<file path="config.mk">
export PLATFORM = asap7
export DESIGN_NAME = fifo_param
export DESIGN_NICKNAME = d
export VERILOG_FILES = /design/src/rtl/fifo_pkg.sv /design/src/rtl/fifo_mem.sv /design/src/rtl/fifo_param.sv
export SDC_FILE = /design/constraint.sdc
export NUM_CORES = 1
export LEC_CHECK = 0
export ABC_CLOCK_PERIOD_IN_PS = 374
export BUFFER_PORTS_ARGS = -buffer_cell BUFx3_ASAP7_75t_R
export CORE_ASPECT_RATIO = 0.7
export CORE_MARGIN = 1.2
export CORE_UTILIZATION = 40
export CORNER = BC
export DETAILED_ROUTE_END_ITERATION = 8
export GPL_ROUTABILITY_DRIVEN = 0
export PLACE_DENSITY = 0.56
export SYNTH_ARGS = -nofsm -noshare
export SYNTH_HDL_FRONTEND = slang
export SYNTH_SLANG_ARGS = --single-unit
export TNS_END_PERCENT = 20
</file>
<file path="constraint.sdc">
# times in ps, capacitances in fF
create_clock -name clock -period 374 [get_ports clock]
set_clock_uncertainty 20 [all_clocks]
set_input_delay 37.4 -clock clock [delete_from_list [all_inputs] [get_ports clock]]
set_output_delay 37.4 -clock clock [all_outputs]
set_load 2 [all_outputs]
</file>
<file path="src/rtl/fifo_pkg.sv">
// ============================================================================
//  Module      : fifo_pkg
//  Description : Shared width helpers, error-flag struct and default sizes for
//                the parametrised FIFO.
//  Revision    : 1.0 - initial release
// ============================================================================
`default_nettype none

package fifo_pkg;

   localparam int DEF_WIDTH = 8;
   localparam int DEF_DEPTH = 16;

   typedef struct packed {
      logic overflow;
      logic underflow;
   } err_flags_t;

   function automatic int addr_w(input int depth);
      return $clog2(depth);
   endfunction

   // One extra bit beyond the address carries the wrap indication.
   function automatic int ptr_w(input int depth);
      return $clog2(depth) + 1;
   endfunction

   function automatic int count_w(input int depth);
      return $clog2(depth) + 1;
   endfunction

endpackage : fifo_pkg

`default_nettype wire

</file>
<file path="src/rtl/fifo_mem.sv">
// ============================================================================
//  Module      : fifo_mem
//  Description : Simple dual-port storage array, one write and one read port.
//                Read is registered, or asynchronous when FIFO_FWFT_EN is set.
//  Revision    : 1.0 - initial release
// ============================================================================
`default_nettype none

module fifo_mem
   import fifo_pkg::*;
#(
   parameter int WIDTH = DEF_WIDTH,
   parameter int DEPTH = DEF_DEPTH,
   parameter int AW    = addr_w(DEF_DEPTH)
) (
   input  logic             i_clk,
   input  logic             i_wr_en,
   input  logic [AW-1:0]    i_wr_addr,
   input  logic [WIDTH-1:0] i_wr_data,
   input  logic             i_rd_en,
   input  logic [AW-1:0]    i_rd_addr,
   output logic [WIDTH-1:0] o_rd_data
);

   logic [WIDTH-1:0] r_mem [DEPTH];

   always_ff @(posedge i_clk) begin
      if (i_wr_en) begin
         r_mem[i_wr_addr] <= i_wr_data;
      end
   end

`ifdef FIFO_FWFT_EN
   logic w_unused_rd_en;

   assign w_unused_rd_en = i_rd_en;
   assign o_rd_data      = r_mem[i_rd_addr];
`else
   logic [WIDTH-1:0] r_rd_data;

   always_ff @(posedge i_clk) begin
      if (i_rd_en) begin
         r_rd_data <= r_mem[i_rd_addr];
      end
   end

   assign o_rd_data = r_rd_data;
`endif

endmodule : fifo_mem

`default_nettype wire

</file>
<file path="src/rtl/fifo_param.sv">
// ============================================================================
//  Module      : fifo_param
//  Description : Parametrised synchronous FIFO with fill count, thresholds,
//                sticky errors and flush. Define FIFO_FWFT_EN for FWFT mode.
//  Revision    : 1.0 - initial release
// ============================================================================
`default_nettype none

module fifo_param
   import fifo_pkg::*;
#(
   parameter int WIDTH     = DEF_WIDTH,
   parameter int DEPTH     = DEF_DEPTH,
   parameter int AF_THRESH = DEPTH - 2,
   parameter int AE_THRESH = 2
) (
   input  logic                      clock,
   input  logic                      reset_n,
   input  logic                      flush,
   input  logic                      wr_en,
   input  logic [WIDTH-1:0]          wr_data,
   input  logic                      rd_en,
   output logic [WIDTH-1:0]          rd_data,
   output logic                      rd_valid,
   output logic                      full,
   output logic                      empty,
   output logic                      almost_full,
   output logic                      almost_empty,
   output logic [count_w(DEPTH)-1:0] count,
   output logic                      overflow,
   output logic                      underflow,
   input  logic                      clr_err
);

   localparam int AW = addr_w(DEPTH);
   localparam int PW = ptr_w(DEPTH);
   localparam int CW = count_w(DEPTH);

   logic [PW-1:0]    r_wr_ptr;
   logic [PW-1:0]    r_rd_ptr;
   logic [CW-1:0]    r_count;
   err_flags_t       r_err;
   err_flags_t       w_err_new;
   logic             w_full;
   logic             w_empty;
   logic             w_wr_acc;
   logic             w_rd_acc;
   logic [WIDTH-1:0] w_mem_rdata;

   // Same address with opposite wrap bits means the writer lapped the reader.
   assign w_full  = (r_wr_ptr[PW-1] != r_rd_ptr[PW-1]) &&
                    (r_wr_ptr[AW-1:0] == r_rd_ptr[AW-1:0]);
   assign w_empty = (r_wr_ptr == r_rd_ptr);

   assign w_wr_acc = wr_en && !w_full;
   assign w_rd_acc = rd_en && !w_empty;

   assign w_err_new.overflow  = wr_en && w_full;
   assign w_err_new.underflow = rd_en && w_empty;

   always_ff @(posedge clock or negedge reset_n) begin
      if (!reset_n) begin
         r_wr_ptr <= '0;
         r_rd_ptr <= '0;
         r_count  <= '0;
      end else if (flush) begin
         r_wr_ptr <= '0;
         r_rd_ptr <= '0;
         r_count  <= '0;
      end else begin
         if (w_wr_acc) begin
            r_wr_ptr <= r_wr_ptr + PW'(1);
         end
         if (w_rd_acc) begin
            r_rd_ptr <= r_rd_ptr + PW'(1);
         end
         case ({w_wr_acc, w_rd_acc})
            2'b10:   r_count <= r_count + CW'(1);
            2'b01:   r_count <= r_count - CW'(1);
            default: r_count <= r_count;
         endcase
      end
   end

   // A fresh error outranks a clear arriving in the same cycle.
   always_ff @(posedge clock or negedge reset_n) begin
      if (!reset_n) begin
         r_err <= '0;
      end else begin
         r_err.overflow  <= w_err_new.overflow  || (r_err.overflow  && !clr_err);
         r_err.underflow <= w_err_new.underflow || (r_err.underflow && !clr_err);
      end
   end

   fifo_mem #(
      .WIDTH (WIDTH),
      .DEPTH (DEPTH),
      .AW    (AW)
   ) u_mem (
      .i_clk     (clock),
      .i_wr_en   (w_wr_acc && !flush),
      .i_wr_addr (r_wr_ptr[AW-1:0]),
      .i_wr_data (wr_data),
      .i_rd_en   (w_rd_acc && !flush),
      .i_rd_addr (r_rd_ptr[AW-1:0]),
      .o_rd_data (w_mem_rdata)
   );

`ifdef FIFO_FWFT_EN
   assign rd_valid = !w_empty;
   assign rd_data  = w_empty ? '0 : w_mem_rdata;
`else
   logic r_rd_valid;
   logic r_rd_seen;

   // The array has no reset, so its read register is masked until first use.
   always_ff @(posedge clock or negedge reset_n) begin
      if (!reset_n) begin
         r_rd_valid <= 1'b0;
         r_rd_seen  <= 1'b0;
      end else begin
         r_rd_valid <= w_rd_acc && !flush;
         if (w_rd_acc && !flush) begin
            r_rd_seen <= 1'b1;
         end
      end
   end

   assign rd_valid = r_rd_valid;
   assign rd_data  = r_rd_seen ? w_mem_rdata : '0;
`endif

   assign full         = w_full;
   assign empty        = w_empty;
   assign count        = r_count;
   assign almost_full  = (int'(r_count) >= AF_THRESH);
   assign almost_empty = (int'(r_count) <= AE_THRESH);
   assign overflow     = r_err.overflow;
   assign underflow    = r_err.underflow;

endmodule : fifo_param

`default_nettype wire
</file>
==> impl_results.md, run 1 <==
- Crit-path max FO: 125
- Mapped cell area: 110 um2
- Share of layout cells above drive strength 1: 25.6%
- Pwr/cell area: 16600 nW/um2
- Core Area: ~270 um2
- PnR Total Power: 2.00 mW
- Die height: around 16 um
- I/O Buffers: 33
- GRT Total Usage: 8.31%
- NumNets Final: roughly 940
- Setup bufs post-CTS: 0
- Post-synthesis register bit count: 155
- Synth top area cells: DFFHQNx1, AO21x1, NOR2x1
- First-pass GRT wire length: 3.72 mm
- Worst setup margin: 34.7 ps
- Yosys top cell area share: 36.0%
- Vias/cell: 7.47
- Post-layout util: about 45%
- Worst skew pair latency: between 60 and 70 ps
- Largest net degree at the start of global routing: about 130
- Critical path endpoint category: flop
- Setup Total Neg Slack: 0 ps
- CTS Root Cell: BUFx4
- Tcrit/Tclk final: roughly 91%
- Vias in the first global route: 6320
- Via count: 7767
- Final HPWL DP: 1.52 mm
- Syn. warnings: 1
- Std cell rows: 50
- Commonest non-fill, non-tap cell in the layout: DFFHQNx1
- Critical path arrival: around 380 ps
- CTS tree: built
- Unique cell type count in the Yosys netlist: 34
- CTS Buf Count: 17
- VDD IR-drop max: 4110 uV
- Pre-CTS setup slack: 50.3 ps
- Crit start category: flop
- Top FF cell, synth: DFFHQNx1
- Crit-path cells: BUFx6f > OA211x2 > OR3x1 > OA211x2 > OR3x1 > OA21x2
- Synth-to-Final Area Change: 9.32%
- Leak: 76.7 nW
- Post-synthesis sequential area ratio: 42.5%
- Remaining antenna violation count: 0
- Asr flop ratio synth: around an eighth
- H-tree levels: 4
- Final hold vios: 0
- Grt ovf: 0
- ANT cells: 0
- Max Root-Sink Buffers: 2
- Fmax: 2950 MHz
- Mapped Cells: 875
- WP data required: 412 ps
- Highest-count cells in the layout ignoring fill and taps: DFFHQNx1, AO21x1, NOR2x1, INVx1, NAND2x1
- Chip Width: 22.2 um
- Residual DRC: 0
- Unrepaired setup endpoints after global routing: no
- Clock slew at reported path FFs: 13 ps
- Worst Hold Class: in2reg
- I/O Pins: 34
- Critical path class: reg2reg
- DR pass1 iterations: 4
- Worst relative slew slack: between 10% and 20%
- Max Slew Vio Count: 0
- Synth Area per Inst: 0.126 um2
- Tmin final: 339 ps
- Worst slew pin tran: 258 ps
- WL/cell: 2.42 um
- Setup Viol. Count Final: 0
- Status: complete, no violations
- MaxCap Viol Count: 0
- Final wirelength: 2.51 mm
- Crit-path slowest cell: OA211x2
- Max stage delay on crit path: a little over 60 ps
- Die ar.: 362 um2
- Initial Util: between 40 and 50%
- Area leader, netlist: DFFHQNx1
- Sink Count: 155
- Drt first-iter violations: around 140
- Hold WS: 4.65 ps
## worst max-delay path, delay by kind of cell, from the launching register on
kind                   cells  cell delay [ps]
AOI/OAI and AO/OA          3              103
buffers and inverters      1               38
DFF                        1               54
and+or+nand+nor            2               46
## kinds of logic (layout without fill, tap and decap cells)
group                      Yosys count  count (layout)  share of synthesized area [%]
AOI/OAI and AO/OA                  234             234                           21.1
adders and majority gates            2               2                          0.370
and+or+nand+nor                    309             309                           25.1
buffers and inverters              158             205                           8.54
other                                1              19                         0.0397
DFF                                155             155                           42.5
xor gates and xnor gates            16              16                           2.33
## registers in the layout, summed over array words and instances, names as in the netlist
name and count:
r_wr_ptr 5, u_mem.o_rd_data 8, overflow 1, r_rd_seen 1, count 5, u_mem.r_mem 128
rd_valid 1, underflow 1, r_rd_ptr 5
## what timing repair did
| item | CTS | global route |
|---|---|---|
| hold buffers | 40 | 0 |
| resized for setup | 0 | 0 |
| hold endpoints to repair | 159 | 0 |
## synthesized netlist by cell type (3+ instances only)
library cell,n
BUFx6f,3
XNOR2x2,9
NAND2x1,75
AND4x1,5
BUFx3,10
INVx1,89
OA21x2,17
OA211x2,65
BUFx2,51
AO21x1,134
OR5x1,5
AND3x1,54
DFFASRHQNx1,19
XOR2x2,7
DFFHQNx1,136
NOR2x1,102
OR3x1,39
AND2x2,21
BUFx4f,3
OAI21x1,11
## cell type report
cell class | count | area [um2]
inverters | 91 | 4.04
clock buffers | 27 | 5.00
flip-flops and latches | 155 | 46.9
well taps | 100 | 2.92
fillers | 1380 | 146
clock inverters | 5 | 0.306
tie cells | 19 | 0.831
multi-input cells | 561 | 54.0
repair buffers | 82 | 6.65
## where the power goes
group	switching [mW]	internal (mW)	leakage, nW
Sequential	0.0786	0.751	21.4
Combinational	0.253	0.311	50.5
Clock	0.244	0.367	4.82
## layer usage
metal  GRT usage (%)  routed length, um  vias to the layer above
M7                 0                  0                        -
M6                 0                  0                        0
M5              1.51                 39                        0
M4              2.11                198                       39
M3              12.7                978                      381
M2              24.5               1300                     4364
M1                 -                  -                     2983
## worst paths after layout
check,cells after the start,end,from,slack (ps)
worst max-delay path,6,u_mem.o_rd_data[0]$_DFFE_PP_,r_rd_ptr[0]$_DFFE_PN0P_,35
worst min-delay path,5,count[4]$_DFFE_PN0P_,flush,5
worst max register to register,6,u_mem.o_rd_data[0]$_DFFE_PP_,r_rd_ptr[0]$_DFFE_PN0P_,35
worst min register to register,2,u_mem.r_mem[13][0]$_DFFE_PP_,u_mem.r_mem[13][0]$_DFFE_PP_,25
max in group asynchronous,5,r_rd_seen$_DFFE_PN0P_,reset_n,305
min in group asynchronous,5,r_wr_ptr[0]$_DFFE_PN0P_,reset_n,7
## stage by stage
step,cell area (um2),cells
2_1_floorplan,111,893
3_5_place_dp,112,968
5_1_grt,121,1040
3_3_place_gp,112,968
6_report,121,1040
4_1_cts,121,1040
Note: power is estimated with default switching activity, not from simulation.
==> inputs of run 2 (changes only) <==
--- a/config.mk
+++ b/config.mk
@@ -6,14 +6,14 @@
 export NUM_CORES = 1
 export LEC_CHECK = 0
 export ABC_CLOCK_PERIOD_IN_PS = 374
-export BUFFER_PORTS_ARGS = -buffer_cell BUFx3_ASAP7_75t_R
 export CORE_ASPECT_RATIO = 0.7
 export CORE_MARGIN = 1.2
 export CORE_UTILIZATION = 40
 export CORNER = BC
 export DETAILED_ROUTE_END_ITERATION = 8
+export DONT_BUFFER_PORTS = 1
 export GPL_ROUTABILITY_DRIVEN = 0
-export PLACE_DENSITY = 0.56
+export PLACE_DENSITY = 0.55
 export SYNTH_ARGS = -nofsm -noshare
 export SYNTH_HDL_FRONTEND = slang
 export SYNTH_SLANG_ARGS = --single-unit
==> impl_results.md, run 2 (same netlist as run 1, synthesis figures left out) <==
- Crit start category: flop
- Worst slew pin tran: 240 ps (-18.0 ps)
- CTS Hold Bufs: 52 (+30%)
- VDD IR-drop max: 4730 uV (+15%)
- CTS Buf Count: 17 (unchanged)
- Largest net degree at the start of global routing: 126 (unchanged)
- R2R Path Start: r_wr_ptr[0]$_DFFE_PN0P_
- Initial Util: 41.3% (unchanged)
- WP data required: 402 ps (-9 ps)
- Worst r2r path cells: 10 (+4)
- Highest-count cells in the layout ignoring fill and taps: DFFHQNx1, AO21x1, NOR2x1, INVx1, NAND2x1
- Final hold vios: 0 (unchanged)
- Vias/cell: 7.59 (+1.6%)
- Clock slew at reported path FFs: 12 ps (about the same)
- Worst skew pair latency: 63 ps (about the same)
- I/O Buffers: 0 (-100%)
- Post-cts resize count: 0 (unchanged)
- Residual DRC: 0 (unchanged)
- Max Slew Vio Count: 0 (unchanged)
- R2R Path End: count[2]$_DFFE_PN0P_
- Pre-CTS setup slack: 35.6 ps (-14.7 ps)
- Critical path arrival: 375 ps (-2 ps)
- Setup Viol. Count Final: 0 (unchanged)
- Via count: 7755 (-0.15%)
- Vias in the first global route: 6654 (+5.3%)
- Unrepaired setup endpoints after global routing: no
- Hold path start: wr_data[6]
- Fmax: 2890 MHz (-2.0%)
- Worst relative slew slack: 25.1% (+5.6 points)
- MaxCap Viol Count: 0 (unchanged)
- M4 GRT Util: 2.40% (+0.29 points)
- Internal reg-to-reg setup slack: 28 ps (-7 ps)
- Drt first-iter violations: 162 (+15%)
- WL/cell: 2.36 um (-2.4%)
- Sink Count: 155 (unchanged)
- Synth-to-Final Area Change: 7.88%
- Die height: 16.3 um (unchanged)
- Die ar.: 362 um2 (unchanged)
- Largest reg by FF count: u_mem.r_mem
- Critical path endpoint category: flop
- Largest register FFs: 128 (unchanged)
- Leak: 75.7 nW (-1.3%)
- Final wirelength: 2.41 mm (-4.1%)
- Status: complete, no violations
- CTS tree: built
- Grt ovf: 0 (unchanged)
- Remaining antenna violation count: 0 (unchanged)
- Final HPWL DP: 1.58 mm (+4.0%)
- Chip Width: 22.2 um (unchanged)
- Commonest non-fill, non-tap cell in the layout: DFFHQNx1
- GR peak layer: M2
- Worst Hold Class: in2reg
- Critical path class: reg2reg
- Worst Setup EP: count[2]$_DFFE_PN0P_
- Tcrit/Tclk final: 92.6% (+1.8 points)
- I/O Pins: 34 (unchanged)
- NumNets Final: 925 (-1.9%)
- Worst setup startpoint: r_wr_ptr[0]$_DFFE_PN0P_
- First-pass GRT wire length: 3.67 mm (-1.5%)
- GRT Total Usage: 8.08% (-0.22 points)
- CTS Root Cell: BUFx4
- Crit-path max FO: 7 (-94%)
- Core Area: 267 um2 (unchanged)
- H-tree levels: 4 (unchanged)
- DP Area: 110 um2 (-2.5%)
- M2 usage: 21.5% (-3.0 points)
- Final instance area: 119 um2 (-1.3%)
- Worst setup margin: 27.8 ps (-6.86 ps)
- Pwr/cell area: 16700 nW/um2 (+0.24%)
- M3 Use GR: 14.1% (+1.4 points)
- DR pass1 iterations: 4 (unchanged)
- Max Root-Sink Buffers: 2 (unchanged)
- Tmin final: 346 ps (+6.86 ps)
- Setup Total Neg Slack: 0 ps (unchanged)
- Share of layout cells above drive strength 1: 24.3% (-1.3 points)
- Std cell rows: 50 (unchanged)
- ANT cells: 0 (unchanged)
- Setup bufs post-CTS: 0 (unchanged)
## run 2: cell count changes in the layout (fill, tap and decap cells not counted)
cell and delta:
BUFx4f -1, BUFx2 +16, BUFx12 -1, INVx1 -1, BUFx3 -32, BUFx24 +1
## run 2: worst min-delay path by stage
stage | to | slack (ps) | cells after the start
2_1_floorplan | count[0]$_DFFE_PN0P_ | 0.5 | 0
3_3_place_gp | r_wr_ptr[0]$_DFFE_PN0P_ | 2 | 0
3_5_place_dp | r_wr_ptr[0]$_DFFE_PN0P_ | 2 | 0
4_1_cts | u_mem.r_mem[1][4]$_DFFE_PP_ | 0.8 | 3
5_1_grt | u_mem.r_mem[8][3]$_DFFE_PP_ | 0.06 | 3
6_report | u_mem.r_mem[8][6]$_DFFE_PP_ | 2 | 3
## run 2: worst max-delay path: stages, from the launching register on
cell,delay (ps)
DFFASRHQNx1,58
XOR2x2,28
OR5x1,52
AND2x4,25
NAND2x2,15
FAx1,27
FAx1,46
OR3x1,24
BUFx2,15
OAI21x1,5
BUFx2,15
## run 2: stage by stage
step / hold slack (ps) / power [mW] / instances / utilization, %
finish: 1.53 / 1.98 / 1022 / 44.6
global route: 0.0608 / 2.04 / 1022 / 44.6
CTS: 0.758 / 1.98 / 1020 / 44.5
detailed placement: 1.80 / 1.34 / 936 / 41.1
global placement: 1.92 / 1.33 / 936 / 41.1
floorplan: 0.497 / 1.31 / 893 / -
## run 2: routing by layer
| layer | up-vias | share of wire [%] | wire length, um |
|---|---|---|---|
| M1 | 2947 | - | - |
| M2 | 4280 | 47 | 1120 |
| M4 | 50 | 9.4 | 226 |
| M3 | 478 | 42 | 1020 |
| M6 | 0 | 0 | 0 |
| M7 | - | 0 | 0 |
| M5 | 0 | 1.7 | 40 |
## run 2: report_power, final
part	switching, mW	internal, mW	leakage (nW)
registers	0.0752	0.751	21.4
clock network	0.245	0.385	5.03
logic	0.251	0.276	49.3
## run 2: layout make-up
class	instances	area, um2
fill	1310	148
multi-input combinational	561	54.0
sequential	155	46.9
clock buffer	28	5.23
timing repair buffer	64	4.87
inverter	91	4.04
tap	100	2.92
tie	19	0.831
clock inverter	4	0.262
==> inputs of run 3 (changes only) <==
--- a/config.mk
+++ b/config.mk
@@ -8,12 +8,12 @@
 export ABC_CLOCK_PERIOD_IN_PS = 374
 export CORE_ASPECT_RATIO = 0.7
 export CORE_MARGIN = 1.2
-export CORE_UTILIZATION = 40
+export CORE_UTILIZATION = 60
 export CORNER = BC
 export DETAILED_ROUTE_END_ITERATION = 8
 export DONT_BUFFER_PORTS = 1
 export GPL_ROUTABILITY_DRIVEN = 0
-export PLACE_DENSITY = 0.55
+export PLACE_DENSITY = 0.76
 export SYNTH_ARGS = -nofsm -noshare
 export SYNTH_HDL_FRONTEND = slang
 export SYNTH_SLANG_ARGS = --single-unit
==> impl_results.md, run 3 (same netlist as run 1, synthesis figures left out) <==
- Status: complete, no violations
- Grt ovf: 0 (unchanged)
- Worst r2r path cells: 11 (+1)
- DR pass1 iterations: 6 (+2)
- Worst setup startpoint: r_wr_ptr[1]$_DFFE_PN0P_
- Die height: 13.7 um (-16%)
- Synth-to-Final Area Change: 7.17%
- NetSw: 0.583 mW (+2.1%)
- Worst Hold Class: in2reg
- Crit-path max FO: 9 (+2)
- Residual DRC: 0 (unchanged)
- Share of layout cells above drive strength 1: 24.2% (-0.14 points)
- Crit-path cells: XOR2x2 > OR5x1 > AND2x4 > NAND2x2 > FAx1 > INVx1 > AND3x1 > AND3x1 > NAND2x1 > OA211x2 > NAND2x2
- Drt first-iter violations: 302 (+86%)
- R2R Path Start: r_wr_ptr[1]$_DFFE_PN0P_
- Clock power frac: 31.5% (-0.3 points)
- Gate power share: 26.4% (-0.2 points)
- Crit-path slowest cell: DFFASRHQNx1
- Vias/cell: 7.73 (+1.9%)
- Max Slew Vio Count: 0 (unchanged)
- R2R Path End: count[4]$_DFFE_PN0P_
- Tmin final: 331 ps (-15.2 ps)
- I/O Pins: 34 (unchanged)
- Remaining antenna violation count: 0 (unchanged)
- Max Root-Sink Buffers: 2 (unchanged)
- Std cell rows: 41 (-18%)
- Final hold vios: 0 (unchanged)
- Critical path arrival: 359 ps (-16 ps)
- Fmax: 3020 MHz (+4.6%)
- Clock slew at reported path FFs: 13 ps (about the same)
- Core Area: 179 um2 (-33%)
- Setup Total Neg Slack: 0 ps (unchanged)
- Setup Viol. Count Final: 0 (unchanged)
- Via count: 7740 (-0.19%)
- PnR Total Power: 1.97 mW (-0.52%)
- Critical path class: reg2reg
- Sink Count: 155 (unchanged)
- Top Metal Used: M5
- Commonest non-fill, non-tap cell in the layout: DFFHQNx1
- Largest net degree at the start of global routing: 80 (-37%)
- Crit start category: flop
- Worst skew pair latency: 64 ps (about the same)
- Max stage delay on crit path: 66 ps (+8 ps)
- Leak: 75.5 nW (-0.25%)
- Unrepaired setup endpoints after global routing: no
- M4 WL post-DR: 312 um (+38%)
- Chip Width: 18.6 um (-16%)
- Critical path endpoint category: flop
- WP data required: 402 ps (about the same)
- I/O Buffers: 0 (unchanged)
- Highest-count cells in the layout ignoring fill and taps: DFFHQNx1, AO21x1, NOR2x1, INVx1, NAND2x1
- Fillers: 894 (-32%)
- GRT Total Usage: 10.7% (+2.6 points)
- Net Sw Frac: 29.6% (+0.77 points)
- Internal reg-to-reg setup slack: 43 ps (+15 ps)
- Tcrit/Tclk final: 88.5% (-4.1 points)
- Final wirelength: 2.24 mm (-6.9%)
- Worst Setup EP: count[4]$_DFFE_PN0P_
- Worst relative slew slack: 55.5% (+30 points)
- CTS Buf Count: 17 (unchanged)
- Initial Util: 61.7% (+20 points)
- Largest reg by FF count: u_mem.r_mem
- First-pass GRT wire length: 3.53 mm (-3.8%)
- Largest register FFs: 128 (unchanged)
- Flop pwr share: 42.1% (+0.4 points)
- ANT cells: 0 (unchanged)
- Pwr/cell area: 16700 nW/um2 (+0.14%)
- CTS Hold Bufs: 50 (-3.8%)
- VDD IR-drop max: 9210 uV (+95%)
- Final HPWL DP: 1.49 mm (-6.0%)
- M2 WL: 912 um (-19%)
- Worst slew pin tran: 143 ps (-97.1 ps)
- Post-cts resize count: 0 (unchanged)
- P_int: 1.39 mW (-1.6%)
- Vias in the first global route: 6659 (+0.075%)
- NumNets Final: 923 (-0.22%)
- WL/cell: 2.24 um (-5.0%)
- DR WL M3: 981 um (-4.0%)
- CTS tree: built
- MaxCap Viol Count: 0 (unchanged)
- CTS Root Cell: BUFx4
- H-tree levels: 4 (unchanged)
- Setup bufs post-CTS: 0 (unchanged)
- Die ar.: 256 um2 (-29%)
## run 3: changes by cell type in the layout (fill, tap and decap cells not counted)
| cell | change |
|---|---|
| BUFx2 | -3 |
| BUFx4f | -3 |
| INVx3 | +3 |
| BUFx3 | -1 |
| INVx1 | -1 |
| INVx5 | +1 |
| INVx6 | +1 |
## run 3: metal layers
layer  vias up  global-route usage (%)
M1        2942                       -
M2        4168                    28.9
M3         589                    18.7
M4          41                    2.96
M5           0                    2.19
M6           0                       0
M7           -                       0
## run 3: worst min path at each step
stage	from	end	slack [ps]	cells after the start
after floorplan	reset_n	count[0]$_DFFE_PN0P_	0.5	0
after global placement	reset_n	count[2]$_DFFE_PN0P_	0.9	0
after detailed placement	reset_n	count[2]$_DFFE_PN0P_	0.9	0
after CTS	wr_data[1]	u_mem.r_mem[12][1]$_DFFE_PP_	0.3	3
after global routing	wr_data[0]	u_mem.r_mem[8][0]$_DFFE_PP_	0.7	3
final	wr_data[7]	u_mem.r_mem[14][7]$_DFFE_PP_	2	3
## run 3: stage by stage
| stage | instances | cell area (um2) | setup slack, ps | hold slack [ps] | util [%] |
|---|---|---|---|---|---|
| after global routing | 1001 | 118 | 35.0 | 0.720 | 66.1 |
| final | 1001 | 118 | 43.0 | 1.52 | 66.1 |
| after detailed placement | 917 | 109 | 49.8 | 0.950 | 60.9 |
| after CTS | 998 | 118 | 45.0 | 0.348 | 66.0 |
| after floorplan | 893 | 111 | 58.0 | 0.497 | - |
| after global placement | 917 | 109 | 55.0 | 0.930 | 60.9 |
## run 3: cell type report
| class | instances | area (um2) | share of cell area, % |
|---|---|---|---|
| tie | 19 | 0.831 | 0.703 |
| sequential | 155 | 46.9 | 39.6 |
| tap | 82 | 2.39 | 2.02 |
| timing repair buffer | 62 | 4.71 | 3.98 |
| multi-input combinational | 561 | 54.0 | 45.7 |
| clock inverter | 8 | 0.656 | 0.555 |
| clock buffer | 23 | 4.74 | 4.01 |
| inverter | 91 | 4.04 | 3.42 |
## run 3: worst max-delay path: cells and delay by family, from the launching register on
family	cells	cell delay [ps]
AO/OA/AOI/OAI	1	30
AND/OR/NAND/NOR	7	128
buffers and inverters	1	16
adder cells (fa/ha/maj)	1	27
XOR/XNOR	1	29
flip-flops	1	66
## run 3: power by group through the flow
stage          clock (mW)  sequential, mW  combinational, mW
5_1_grt             0.641           0.836              0.543
6_report            0.621           0.831              0.521
3_3_place_gp            0           0.848              0.482
2_1_floorplan           0           0.833              0.478
4_1_cts             0.621           0.831              0.517
3_5_place_dp            0           0.849              0.485
